<file path="src/rtl/uart_rx_sampler_mv.sv">
// Majority-vote bit sampler for a UART receiver: optional RX_IN synchroniser,
// a 1/3/5-vote window centred on Prescale/2, and a registered decision strobe.
module uart_rx_sampler_mv #(
  parameter int WIDTH       = 6,
  parameter int SYNC_STAGES = 2
) (
  input  logic             clk,
  input  logic             RST,
  input  logic             RX_IN,
  input  logic [WIDTH-1:0] Prescale,
  input  logic [2:0]       samp_num,
  input  logic             dat_samp_en,
  input  logic [WIDTH-1:0] edge_cnt,
  output logic             sampled_bit,
  output logic             sample_valid,
  output logic             noise_err
);

  localparam int XW = WIDTH + 1;

  logic rx_s;

  generate
    if (SYNC_STAGES == 0) begin : g_nosync
      assign rx_s = RX_IN;
    end else begin : g_sync
      logic [SYNC_STAGES-1:0] sync_r;

      // Synchroniser chain, preset to the idle-high line level.
      always_ff @(posedge clk or negedge RST) begin
        if (!RST) begin
          sync_r <= '1;
        end else begin
          sync_r[0] <= RX_IN;
          for (int i = 1; i < SYNC_STAGES; i++) begin
            sync_r[i] <= sync_r[i-1];
          end
        end
      end

      assign rx_s = sync_r[SYNC_STAGES-1];
    end
  endgenerate

  logic [2:0]    n_eff_s;
  logic [2:0]    half_s;
  logic [XW-1:0] mid_s;
  logic [XW-1:0] lo_s;
  logic [XW-1:0] hi_s;
  logic [XW-1:0] dec_s;
  logic [XW-1:0] edge_x_s;
  logic          in_win_s;
  logic          at_dec_s;

  // Window geometry, all in WIDTH+1 bits so dec cannot wrap to zero.
  always_comb begin
    case (samp_num)
      3'd1:    n_eff_s = 3'd1;
      3'd3:    n_eff_s = 3'd3;
      3'd5:    n_eff_s = 3'd5;
      default: n_eff_s = 3'd3;
    endcase
    half_s   = (n_eff_s - 3'd1) >> 1;
    mid_s    = {1'b0, Prescale} >> 1;
    lo_s     = mid_s - XW'(half_s);
    hi_s     = mid_s + XW'(half_s);
    dec_s    = hi_s + XW'(1);
    edge_x_s = {1'b0, edge_cnt};
    in_win_s = (edge_x_s >= lo_s) && (edge_x_s <= hi_s);
    at_dec_s = (edge_x_s == dec_s);
  end

  logic [2:0] ones_r;
  logic [2:0] votes_r;
  logic       hold_r;
  logic [2:0] ones_nxt_s;
  logic [2:0] votes_nxt_s;
  logic       hold_nxt_s;
  logic       bit_nxt_s;
  logic       nerr_nxt_s;
  logic       valid_nxt_s;

  // Vote accumulation and the decision, with a hold flag so a parked dec fires once.
  always_comb begin
    ones_nxt_s  = ones_r;
    votes_nxt_s = votes_r;
    hold_nxt_s  = hold_r;
    bit_nxt_s   = sampled_bit;
    nerr_nxt_s  = noise_err;
    valid_nxt_s = 1'b0;
    if (!dat_samp_en) begin
      ones_nxt_s  = 3'd0;
      votes_nxt_s = 3'd0;
      hold_nxt_s  = 1'b0;
    end else if (at_dec_s) begin
      ones_nxt_s  = 3'd0;
      votes_nxt_s = 3'd0;
      if (!hold_r) begin
        bit_nxt_s   = ({ones_r, 1'b0} > {1'b0, n_eff_s});
        nerr_nxt_s  = ((ones_r != 3'd0) && (ones_r != n_eff_s)) || (votes_r != n_eff_s);
        valid_nxt_s = 1'b1;
        hold_nxt_s  = 1'b1;
      end else begin
        hold_nxt_s  = 1'b1;
      end
    end else if (in_win_s) begin
      ones_nxt_s  = (ones_r == 3'd7) ? ones_r : ones_r + {2'b00, rx_s};
      votes_nxt_s = (votes_r == 3'd7) ? votes_r : votes_r + 3'd1;
      hold_nxt_s  = 1'b0;
    end else begin
      ones_nxt_s  = 3'd0;
      votes_nxt_s = 3'd0;
      hold_nxt_s  = 1'b0;
    end
  end

  // State and registered outputs.
  always_ff @(posedge clk or negedge RST) begin
    if (!RST) begin
      ones_r       <= 3'd0;
      votes_r      <= 3'd0;
      hold_r       <= 1'b0;
      sampled_bit  <= 1'b0;
      noise_err    <= 1'b0;
      sample_valid <= 1'b0;
    end else begin
      ones_r       <= ones_nxt_s;
      votes_r      <= votes_nxt_s;
      hold_r       <= hold_nxt_s;
      sampled_bit  <= bit_nxt_s;
      noise_err    <= nerr_nxt_s;
      sample_valid <= valid_nxt_s;
    end
  end

endmodule

</file>
<file path="config.mk">
export PLATFORM = asap7
export DESIGN_NAME = uart_rx_sampler_mv
export DESIGN_NICKNAME = d
export VERILOG_FILES = /design/src/rtl/uart_rx_sampler_mv.sv
export SDC_FILE = /design/constraint.sdc
export NUM_CORES = 1
export LEC_CHECK = 0
export ABC_AREA = 1
export BUFFER_PORTS_ARGS = -buffer_cell BUFx2_ASAP7_75t_R
export CAP_MARGIN = 20
export CORE_ASPECT_RATIO = 1.75
export CORE_MARGIN = 0.5
export CORE_UTILIZATION = 55
export CORNER = TC
export CTS_BUF_LIST = BUFx8_ASAP7_75t_R
export DETAILED_ROUTE_END_ITERATION = 8
export PLACE_DENSITY = 0.77
export SYNTH_ARGS = -nofsm -noshare
export SYNTH_HDL_FRONTEND = slang
export SYNTH_SLANG_ARGS = --single-unit
</file>
<file path="constraint.sdc">
# times in ps, capacitances in fF
create_clock -name clk -period 460 [get_ports clk]
set_input_delay 115 -clock clk [delete_from_list [all_inputs] [get_ports clk]]
set_output_delay 115 -clock clk [all_outputs]
set_load 1 [all_outputs]
</file>
Word-level counts from Yosys, hierarchy flattened
Index checks and enable logic that the tools add are counted.

word-level totals
  register bits after elaboration = 12
  input port bits = 19
  output and inout bits = 3
  logic and storage cells = 45

cells by class
  add/subtract/negate cells = 6
  $lt $le $gt $ge = 3
  eq/ne operators = 9
  mux-type cells = 14
  bitwise gates (word level) = 1
  reductions and logical operators = 5

operators by type and width
  cell                                               number
  2-to-1 mux 3 bit                                   8
  == test 3 bit (second input constant)              3
  != test 4 bit (second input constant)              2
  adder 6 x 1 -> 7 bit (second input constant)       1
  == test 6 x 7 -> 1 bit                             1
  >= comparator 6 x 7 -> 1 bit                       1
  adder 5 x 2 -> 6 bit                               1
  less-or-equal comparator 6 bit                     1
  != test 3 bit                                      2
  case mux 3 bit (2 select lines)                    1
  subtractor 5 x 2 -> 6 bit                          1
  2-to-1 mux 1 bit                                   5
  > comparator 4 x 3 -> 1 bit                        1
  adder 3 x 1 -> 3 bit                               1
  adder 3 x 1 -> 3 bit (second input constant)       1
  == test 3 x 1 -> 1 bit (second input constant)     1
  AND reduction 3 bit                                1
  nonzero test 3 bit                                 1
  subtractor 3 x 1 -> 3 bit (second input constant)  1
  logical AND 1 bit                                  2
  logical OR 1 bit                                   1
  inverter 1 bit                                     1

Longest topological paths before layout
Gate-level depths: netlist of run 1.

  depth after elaboration = 9
  depth in mapped cells = 16
  gate-level depth less buffers = 15

Worst setup path after synthesis of run 1
OpenSTA, ideal clock, no wires.

  path kind = input -> register
  start = input samp_num[1]
  end = register noise_err
  library setup time = 22.4 ps
  arrival = 413.9 ps
  data required time = 437.6 ps
  setup slack = 23.7 ps
  stages on the path = 14
  path buffers = 1
  cell sequence = BUFx6f > INVx4 > NAND3x2 > AOI21x1 > NOR3x1 > NAND2x1 > NOR2x2 > INVx2 > NOR2x2 > INVx2 > AOI21x1 > NAND3x1 > OAI21x1 > NAND2x1

between the ends
  cells in the longest elaborated chain, start to end = 7
  elaborated cells on any way between the ends = 12
  those cells by class = 3 x add/sub; 5 x eq/ne; 1 x mux; 3 x reduce/logical

RTL lines
  item                                                            RTL line  RTL
  start, declared                                                 11        input logic [2:0] samp_num,
  == test 3 bit / == test 3 x 1 -> 1 bit (equally long branches)  57        case (samp_num)
  case mux 3 bit (2 select lines) (*)                             57
  subtractor 3 x 1 -> 3 bit                                       63        half_s = (n_eff_s - 3'd1) >> 1;
  adder 5 x 2 -> 6 bit                                            66        hi_s = mid_s + XW'(half_s);
  adder 6 x 1 -> 7 bit                                            67        dec_s = hi_s + XW'(1);
  == test 6 x 7 -> 1 bit                                          70        at_dec_s = (edge_x_s == dec_s);
  AND reduction 3 bit (no source line)                            n/a
  end signal, assigned                                            131       noise_err <= nerr_nxt_s;
  end, declared                                                   16        output logic noise_err

Mark *: on every way between the ends. The rest lies on a longest branch, timed or not.
A chain may end at the register's enable or synchronous reset.

Worst setup path after layout of run 1
Same ends and word-level chain as after synthesis.

==> results of run 1 <==
==> layout make-up <==
type | instances | area [um^2]
clock buffer | 4 | 0.6998
timing repair buffer | 32 | 2.508
tie | 12 | 0.5249
fill | 262 | 14.87
sequential | 12 | 4.549
multi-input combinational | 153 | 18.15
inverter | 42 | 1.997
tap | 66 | 1.925
==> through the flow <==
step                      hold slack [ps]    util  total power [mW]
after floorplan                     46.63       -           0.07182
after global placement              48.16  0.6557           0.08367
after detailed placement            48.48  0.6557           0.08411
after CTS                           48.52  0.6712            0.1238
after global routing                50.64  0.6712            0.1277
final                               47.86  0.6712            0.1232
==> Yosys cell counts (all sizes together) (3+ instances only) <==
cell type / count
OA21: 4
BUF: 5
AOI21: 22
AND2: 3
NAND2: 23
XOR2: 9
INV: 42
NOR3: 8
AO21: 7
DFFASRHQN: 12
NOR2: 30
NAND3: 13
OAI21: 22
==> cell families (layout without fill, tap and decap cells) <==
kind of cell | after synthesis | after routing | share of synthesized area
AOI/OAI and AO/OA | 62 | 62 | 0.2858
xor gates and xnor gates | 9 | 9 | 0.05716
adders and majority gates | 2 | 2 | 0.01328
buffers and inverters | 47 | 78 | 0.09931
DFF | 12 | 12 | 0.1801
other | 1 | 12 | 0.001732
and+or+nand+nor | 80 | 80 | 0.3626
==> flip-flops by register name, indices dropped and copies added, names as in the netlist <==
name / flops
sampled_bit: 1
ones_r: 3
noise_err: 1
sample_valid: 1
votes_r: 3
hold_r: 1
g_sync.sync_r: 2
==> power groups by stage <==
stage	Sequential [mW]	Combinational, mW	Clock (mW)
6_report	0.0239	0.0596	0.0397
5_1_grt	0.0240	0.0626	0.0411
4_1_cts	0.0239	0.0600	0.0399
3_5_place_dp	0.0243	0.0598	0
3_3_place_gp	0.0243	0.0594	0
2_1_floorplan	0.0241	0.0478	0
==> path summary, 6_finish.rpt <==
kind / startpoint / to / slack, ps / cells after the start
min in group asynchronous: RST / votes_r[1] / 76 / 1
hold / removal: g_sync.sync_r[0] / g_sync.sync_r[1] / 48 / 1
max in group asynchronous: RST / g_sync.sync_r[0] / 350 / 1
hold reg to reg: g_sync.sync_r[0] / g_sync.sync_r[1] / 48 / 1
setup / recovery: samp_num[1] / noise_err / 54 / 16
setup reg to reg: ones_r[0] / noise_err / 231 / 6
==> routing by layer <==
layer	up-vias	routed length [um]	GRT usage
M1	754	-	-
M5	0	7	0.01510
M6	0	0	0
M3	48	274	0.2468
M2	959	114	0.1556
M7	-	0	0
M4	17	8	0.006541
==> flow_summary.json, run 1 <==
{
  "status": "completed",
  "routed_wirelength_um": 404,
  "nets": 276,
  "die_h_um": 9.964,
  "globalplace.congestion": 0.5358,
  "cpMostUsedCell": "INVx2",
  "irDropWorstVdd_uv": 2459,
  "drv_cap": 0,
  "critical_path_class": "in -> reg",
  "clk_latency_ps": 42,
  "power_leakage_nw": 20.39,
  "dpl-instance-area_um2": 29.66,
  "cts.repair.resized": 0,
  "critPathLaunchType": "input port",
  "synth-main-ff-cell": "DFFASRHQNx1",
  "cts_root_buffer": "BUFx8",
  "cp_cell_sequence": "BUFx2, INVx4, NAND3x2, AOI21x1, NAND2x2, INVx2, NOR2x2, INVx2, NOR2x2, INVx2, NOR2x2, INVx2, AOI21x1, NAND3x1, OAI21x1, NAND2x1",
  "dr_total_vias": 1778,
  "drv_slew": 0,
  "fin_crit_sh": 0.8824,
  "cts_setup_buffers": 0,
  "fin_crit_ps": 405.9,
  "synth_top_area_cell": "DFFASRHQNx1",
  "core.rowCount": 33,
  "synthCells": 213,
  "async_reset_ff_frac": 1.000,
  "global_route.usage.total": 0.09150,
  "cts_buffers": 3,
  "initialDrtViolationCount": 28,
  "setup_violations": 0,
  "core_um2": 45.23,
  "cpMaxStageDelayCell": "AOI21x1",
  "cts_max_level": 1,
  "crit_required_ps": 484,
  "seqPwrFrac": 0.194,
  "clock-sinks": 12,
  "pwr-share-comb": 0.484,
  "dpl.hpwl_um": 377.2,
  "relSlewSlack": 0.7625,
  "crit_arrival_ps": 430,
  "post-place-cells": 317,
  "powerDensity_nw_per_um2": 4060,
  "ys_seq_elements": 12,
  "synth_cell_types": 33,
  "synth_top_area_share": 0.1801,
  "synth_area_leaders": "DFFASRHQNx1, AOI21x1, OAI21x1, NOR2x1, NAND3x1",
  "grt_first_pass_wirelength_um": 717,
  "crit_family": "simple AND/OR/NAND/NOR gates",
  "ys_seq_area_frac": 0.1801,
  "worstHoldPathType": "reg -> reg",
  "yosys_warnings": 1,
  "fmax_mhz": 2464,
  "fin_tns_setup_ps": 0,
  "fin_cells": 321,
  "worstSetupEndpointType": "register",
  "holdBufCountCts": 0,
  "final_common_cell": "INVx1",
  "overflow": 0,
  "layout_common_cells": "INVx1, NOR2x1, OAI21x1, AOI21x1",
  "synth_area_um2": 25.25,
  "clkPwrFrac": 0.322,
  "internal_power_mw": 0.07452,
  "p_switching_mw": 0.04869,
  "syn_avg_cell_area_um2": 0.1186,
  "drt-pass1-iter-count": 2,
  "cts_buffer_depth": 2,
  "synthToLayoutAreaGrowth_pct": 20.21,
  "rsz0062_at_grt": "no",
  "finalClockSkew_ps": 0.9572,
  "hold_violations": 0,
  "switching_share": 0.3951,
  "pin_count": 22,
  "drcViolationCount": 0,
  "max_slew.worst_pin.slew_ps": 76.01,
  "fp.dieW_um": 6.122,
  "critical-path-max-stage-delay_ps": 38,
  "design_area_um2": 30.36,
  "dieArea_um2": 61.00,
  "drive_gt1_frac": 0.2824,
  "critPathBufInv": 6,
  "ant_nets": 0,
  "post-place-ws_ps": 5.775,
  "fin_ws_ps": 54.10,
  "start_util": 0.5584,
  "cts_tree": "built",
  "vias_per_cell": 5.539,
  "antenna_cells": 0,
  "first_global_vias": 1812,
  "wl_per_cell_um": 1.259,
  "cp_max_fo": 6,
  "clkTransAtPathRegs_ps": 12,
  "grt_max_degree": 13,
  "io_buffers": 20
}
No activity file was read; power rests on OpenSTA's default activity.
==> run 2: changes to the inputs <==
--- a/config.mk
+++ b/config.mk
@@ -14,7 +14,7 @@
 export CORNER = TC
 export CTS_BUF_LIST = BUFx8_ASAP7_75t_R
 export DETAILED_ROUTE_END_ITERATION = 8
-export PLACE_DENSITY = 0.77
+export PLACE_DENSITY = 0.8
 export SYNTH_ARGS = -nofsm -noshare
 export SYNTH_HDL_FRONTEND = slang
 export SYNTH_SLANG_ARGS = --single-unit
==> constraint.sdc (replaced) <==
# times in ps, capacitances in fF
create_clock -name clk -period 340 [get_ports clk]
set_input_delay 85 -clock clk [delete_from_list [all_inputs] [get_ports clk]]
set_output_delay 85 -clock clk [all_outputs]
set_load 1 [all_outputs]
==> run 2 against run 1 <==
The flow now finishes with violations (negative setup slack). Largest cell class unchanged. Clock power increased by 8.6%. Largest power group unchanged. Highest routed layer unchanged. Power increased by 44%. Worst hold slack got worse by 3.1 ps. Register-to-register slack got worse by 120 ps. Clock-buffer cell count decreased by 1. Routed wire length increased by 19%. Non-clock buffer count increased by 47.
==> flow_summary.json, run 2 (synthesis results as in run 1) <==
{
  "fin_ws_ps": -4.850,
  "holdBufCountCts": 0,
  "core.rowCount": 33,
  "grt_first_pass_wirelength_um": 848,
  "drt-pass1-iter-count": 2,
  "die_h_um": 9.964,
  "antenna_cells": 0,
  "powerDensity_nw_per_um2": 4949,
  "drt-m2-wl_um": 138,
  "cts_root_buffer": "BUFx8",
  "fin_crit_ps": 344.9,
  "first_global_vias": 2103,
  "overflow": 0,
  "cp_max_fo": 5,
  "post-route-util": 0.7930,
  "initialDrtViolationCount": 72,
  "critPathLaunchType": "input port",
  "routed_wirelength_um": 481,
  "status": "finished with violations",
  "grt_max_degree": 13,
  "wl_m3_um": 322,
  "dpl-instance-area_um2": 33.15,
  "crit_arrival_ps": 368,
  "hold_violations": 0,
  "ant_nets": 0,
  "whs_ps": 44.79,
  "dieArea_um2": 61.00,
  "clk_latency_ps": 42,
  "dr_total_vias": 1985,
  "reg.largest.list": "ones_r (3), votes_r (3), g_sync.sync_r (2)",
  "synthToLayoutAreaGrowth_pct": 42.03,
  "setup_violations": 7,
  "power_leakage_nw": 28.65,
  "fp.dieW_um": 6.122,
  "nets": 323,
  "cts_max_level": 1,
  "relSlewSlack": 0.8005,
  "irDropWorstVdd_uv": 3515,
  "io_buffers": 20,
  "power.total_mw": 0.1775,
  "worstSetupEndpointType": "register",
  "violations": "negative setup slack",
  "vias_per_cell": 5.409,
  "fin_crit_sh": 1.014,
  "cts_buffer_depth": 2,
  "start_util": 0.5584,
  "final_common_cell": "BUFx3",
  "route.m4.wl_um": 10,
  "cts_tree": "built",
  "drv_cap": 0,
  "globalplace.congestion": 0.5198,
  "drive_gt1_frac": 0.4153,
  "drv_slew": 0,
  "max_slew.worst_pin.slew_ps": 63.86,
  "clkTransAtPathRegs_ps": 11,
  "dpl.hpwl_um": 411.7,
  "fmax_mhz": 2900,
  "core_um2": 45.23,
  "critical_path_class": "in -> reg",
  "crit_required_ps": 363,
  "clock-sinks": 12,
  "wl_per_cell_um": 1.311,
  "fin_tns_setup_ps": -18.86,
  "finalClockSkew_ps": 0.9661,
  "drcViolationCount": 0,
  "worstHoldPathType": "in -> reg",
  "global_route.usage.total": 0.1084,
  "design_area_um2": 35.87,
  "rsz0062_at_grt": "yes",
  "cts_buffers": 3,
  "pin_count": 22,
  "n_fill_cell": 211,
  "layout_common_cells": "BUFx3, INVx1, NOR2x1, OAI21x1, AOI21x1"
}
## run 2: worst paths after layout
kind | startpoint | endpoint | slack, ps | depth (start not counted)
max in group asynchronous | RST | g_sync.sync_r[0] | 260 | 1
worst max register to register | ones_r[0] | noise_err | 111 | 6
min in group asynchronous | RST | ones_r[2] | 46 | 1
worst max-delay path | samp_num[0] | ones_r[1] | -5 | 13
worst min-delay path | RX_IN | g_sync.sync_r[0] | 45 | 1
worst min register to register | g_sync.sync_r[0] | g_sync.sync_r[1] | 48 | 1
## run 2: power by group
part	internal, mW	switching (mW)	total [mW]	leakage, nW
combinational	0.0464	0.0557	0.102	26.1
sequential	0.0305	0.00179	0.0323	1.81
clock	0.0299	0.0132	0.0431	0.716
total	0.107	0.0707	0.178	28.7
## run 2: stage by stage
stage | std cells | setup WS (ps)
2_1_floorplan | 224 | -61.09
3_3_place_gp | 352 | -75.41
3_5_place_dp | 352 | -78.92
4_1_cts | 365 | -3.990
5_1_grt | 367 | -17.70
6_report | 367 | -4.850
## run 2: area by class of cell
| class | instances | area, um^2 | area share |
|---|---|---|---|
| tap | 66 | 1.925 | 0.05366 |
| sequential | 12 | 4.549 | 0.1268 |
| timing repair buffer | 79 | 7.640 | 0.2130 |
| tie | 12 | 0.5249 | 0.01463 |
| multi-input combinational | 153 | 18.59 | 0.5183 |
| clock buffer | 3 | 0.5249 | 0.01463 |
| inverter | 42 | 2.114 | 0.05894 |
## run 2: repair_timing
| action | in CTS | in global routing |
|---|---|---|
| resized for setup | 20 | 2 |
| pin swaps | 28 | 21 |
| setup buffers | 11 | 2 |
| endpoints found under the setup margin | 9 | 10 |
## run 2: worst max-delay path, cell delays in order
cell	delay, ps
BUFx12f	14
INVx8	8
BUFx6f	17
NOR3x2	15
FAx1	26
OR3x1	40
AND2x2	27
OA22x2	27
AO21x1	22
AO21x1	23
AOI21x1	23
NAND2x2	21
AOI21x1	16
## run 2: per-layer routing
layer,share of wire,track usage
M2,0.29,0.1824
M4,0.021,0.006541
M3,0.67,0.2905
M6,0,0
M5,0.021,0.02334
M7,0,0
==> run 3: changes to the inputs <==
--- a/config.mk
+++ b/config.mk
@@ -6,15 +6,14 @@
 export NUM_CORES = 1
 export LEC_CHECK = 0
 export ABC_AREA = 1
-export BUFFER_PORTS_ARGS = -buffer_cell BUFx2_ASAP7_75t_R
+export BUFFER_PORTS_ARGS = -buffer_cell BUFx4_ASAP7_75t_R
 export CAP_MARGIN = 20
 export CORE_ASPECT_RATIO = 1.75
 export CORE_MARGIN = 0.5
-export CORE_UTILIZATION = 55
+export CORE_UTILIZATION = 38
 export CORNER = TC
 export CTS_BUF_LIST = BUFx8_ASAP7_75t_R
 export DETAILED_ROUTE_END_ITERATION = 8
-export PLACE_DENSITY = 0.8
 export SYNTH_ARGS = -nofsm -noshare
 export SYNTH_HDL_FRONTEND = slang
 export SYNTH_SLANG_ARGS = --single-unit
==> run 3 against run 2 <==
The run still ends with negative setup slack unresolved. Core utilization shrank 24 points. Worst hold slack got worse by 1.2 ps. Register-to-register slack hardly changed. Largest power group unchanged.
==> flow_summary.json, run 3 (synthesis results as in run 1) <==
{
  "cts_buffers": 3,
  "cpMostUsedCell": "AOI21x1",
  "powerDensity_nw_per_um2": 5269,
  "cts_root_buffer": "BUFx8",
  "worstHoldPathType": "in -> async",
  "grt_use_m2": 0.1327,
  "antenna_cells": 0,
  "drt-m2-wl_um": 128,
  "layout_common_cells": "BUFx3, INVx1, NOR2x1, OAI21x1, AOI21x1",
  "crit_family": "compound AO/OA/AOI/OAI gates",
  "drv_cap": 0,
  "drv_slew": 0,
  "dpl-instance-area_um2": 33.68,
  "relSlewSlack": 0.7961,
  "drive_gt1_frac": 0.3904,
  "fmax_mhz": 2934,
  "clk_latency_ps": 43,
  "violations": "negative setup slack",
  "fin_crit_ps": 340.8,
  "core_um2": 64.25,
  "top_usage_layer": "M3",
  "worstSetupEndpointType": "register",
  "overflow": 0,
  "drt-pass1-iter-count": 2,
  "ant_nets": 0,
  "crit_required_ps": 365,
  "holdBufCountCts": 0,
  "fp.dieW_um": 7.162,
  "io_buffers": 20,
  "status": "finished with violations",
  "initialDrtViolationCount": 6,
  "pin_count": 22,
  "die_h_um": 11.78,
  "worstReg2RegStart": "ones_r[0]",
  "hold_violations": 0,
  "globalplace.congestion": 0.5187,
  "cp_max_fo": 5,
  "cts_buffer_depth": 2,
  "setup_violations": 3,
  "finalClockSkew_ps": 0.9500,
  "global_route.usage.total": 0.07766,
  "wl_per_cell_um": 1.230,
  "cpMaxStageDelayCell": "XOR2x2",
  "vias_per_cell": 5.186,
  "critPathLaunchType": "input port",
  "rsz0062_at_grt": "yes",
  "dpl.hpwl_um": 425.7,
  "cts_tree": "built",
  "core.rowCount": 39,
  "grt_max_degree": 13,
  "drcViolationCount": 0,
  "critPathBufInv": 3,
  "critical_path_class": "in -> reg",
  "nets": 313,
  "design_area_um2": 35.33,
  "start_util": 0.3930,
  "power_leakage_nw": 27.56,
  "cts_max_level": 1,
  "irDropWorstVdd_uv": 1753,
  "reg.largest.list": "ones_r (3), votes_r (3), g_sync.sync_r (2)",
  "grt_use_m3": 0.2047,
  "whs_ps": 43.60,
  "dr_total_vias": 1919,
  "fin_ws_ps": -0.8049,
  "worstReg2RegEnd": "noise_err",
  "fin_tns_setup_ps": -1.684,
  "grt_first_pass_wirelength_um": 823,
  "route.m4.wl_um": 14,
  "post-place-ws_ps": -74.13,
  "startpoint": "samp_num[0]",
  "clkTransAtPathRegs_ps": 12,
  "crit_arrival_ps": 366,
  "wl_m3_um": 303,
  "cp_cell_sequence": "BUFx12f, INVx8, OAI21x1, AOI21x1, BUFx3, XOR2x2, NAND2x1, AOI21x1, OAI21x1, AOI21x1, NAND2x1, AOI21x1, NOR2x1",
  "dieArea_um2": 84.40,
  "first_global_vias": 2007,
  "critical-path-max-stage-delay_ps": 36,
  "routed_wirelength_um": 455,
  "fin_crit_sh": 1.002,
  "clock-sinks": 12,
  "max_slew.worst_pin.slew_ps": 65.26,
  "n_fill_cell": 388,
  "synthToLayoutAreaGrowth_pct": 39.89,
  "final_common_cell": "BUFx3",
  "reg2regPathDepth": 6,
  "use_m4": 0.01010,
  "rrSetupSlack_ps": 112
}
==> run 3: worst max path at each step <==
stage,cells after the start,slack [ps],to
floorplan,12,-61,ones_r[1]
global placement,13,-73,ones_r[1]
detailed placement,13,-74,ones_r[1]
CTS,13,-11,noise_err
global route,16,-18,ones_r[0]
finish,13,-0.8,ones_r[0]
==> run 3: timing repair <==
item	CTS	global route
resized for setup	16	4
pin swaps	28	18
setup buffers	2	2
hold endpoints to repair	0	0
endpoints found under the setup margin	9	9
==> run 3: layout make-up <==
cell class / count / area (um^2) / area share
clock buffers: 4 / 0.6998 / 0.01981
tie cells: 12 / 0.5249 / 0.01486
well taps: 78 / 2.274 / 0.06438
multi-input cells: 153 / 18.21 / 0.5155
flip-flops and latches: 12 / 4.549 / 0.1288
repair buffers: 69 / 6.882 / 0.1948
inverters: 42 / 2.187 / 0.06191
==> run 3: metal layers <==
metal | part of all wire | vias to the layer above
M6 | 0 | 0
M4 | 0.031 | 18
M2 | 0.28 | 1026
M5 | 0.018 | 0
M3 | 0.67 | 47
M1 | - | 828
M7 | 0 | -
==> run 3: through the flow <==
stage	instances	power, mW	utilization
final	370	0.1861	0.5498
after global routing	370	0.1939	0.5498
after detailed placement	362	0.1293	0.5242
after floorplan	224	0.09768	-
after CTS	368	0.1859	0.5439
after global placement	362	0.1287	0.5242
==> run 3: where the power goes <==
part           total [mW]  leakage (nW)  switching (mW)  internal (mW)
sequential         0.0323          1.81         0.00179         0.0305
clock              0.0549         0.955          0.0153         0.0396
combinational      0.0989          24.8          0.0534         0.0455
total               0.186          27.6          0.0705          0.116
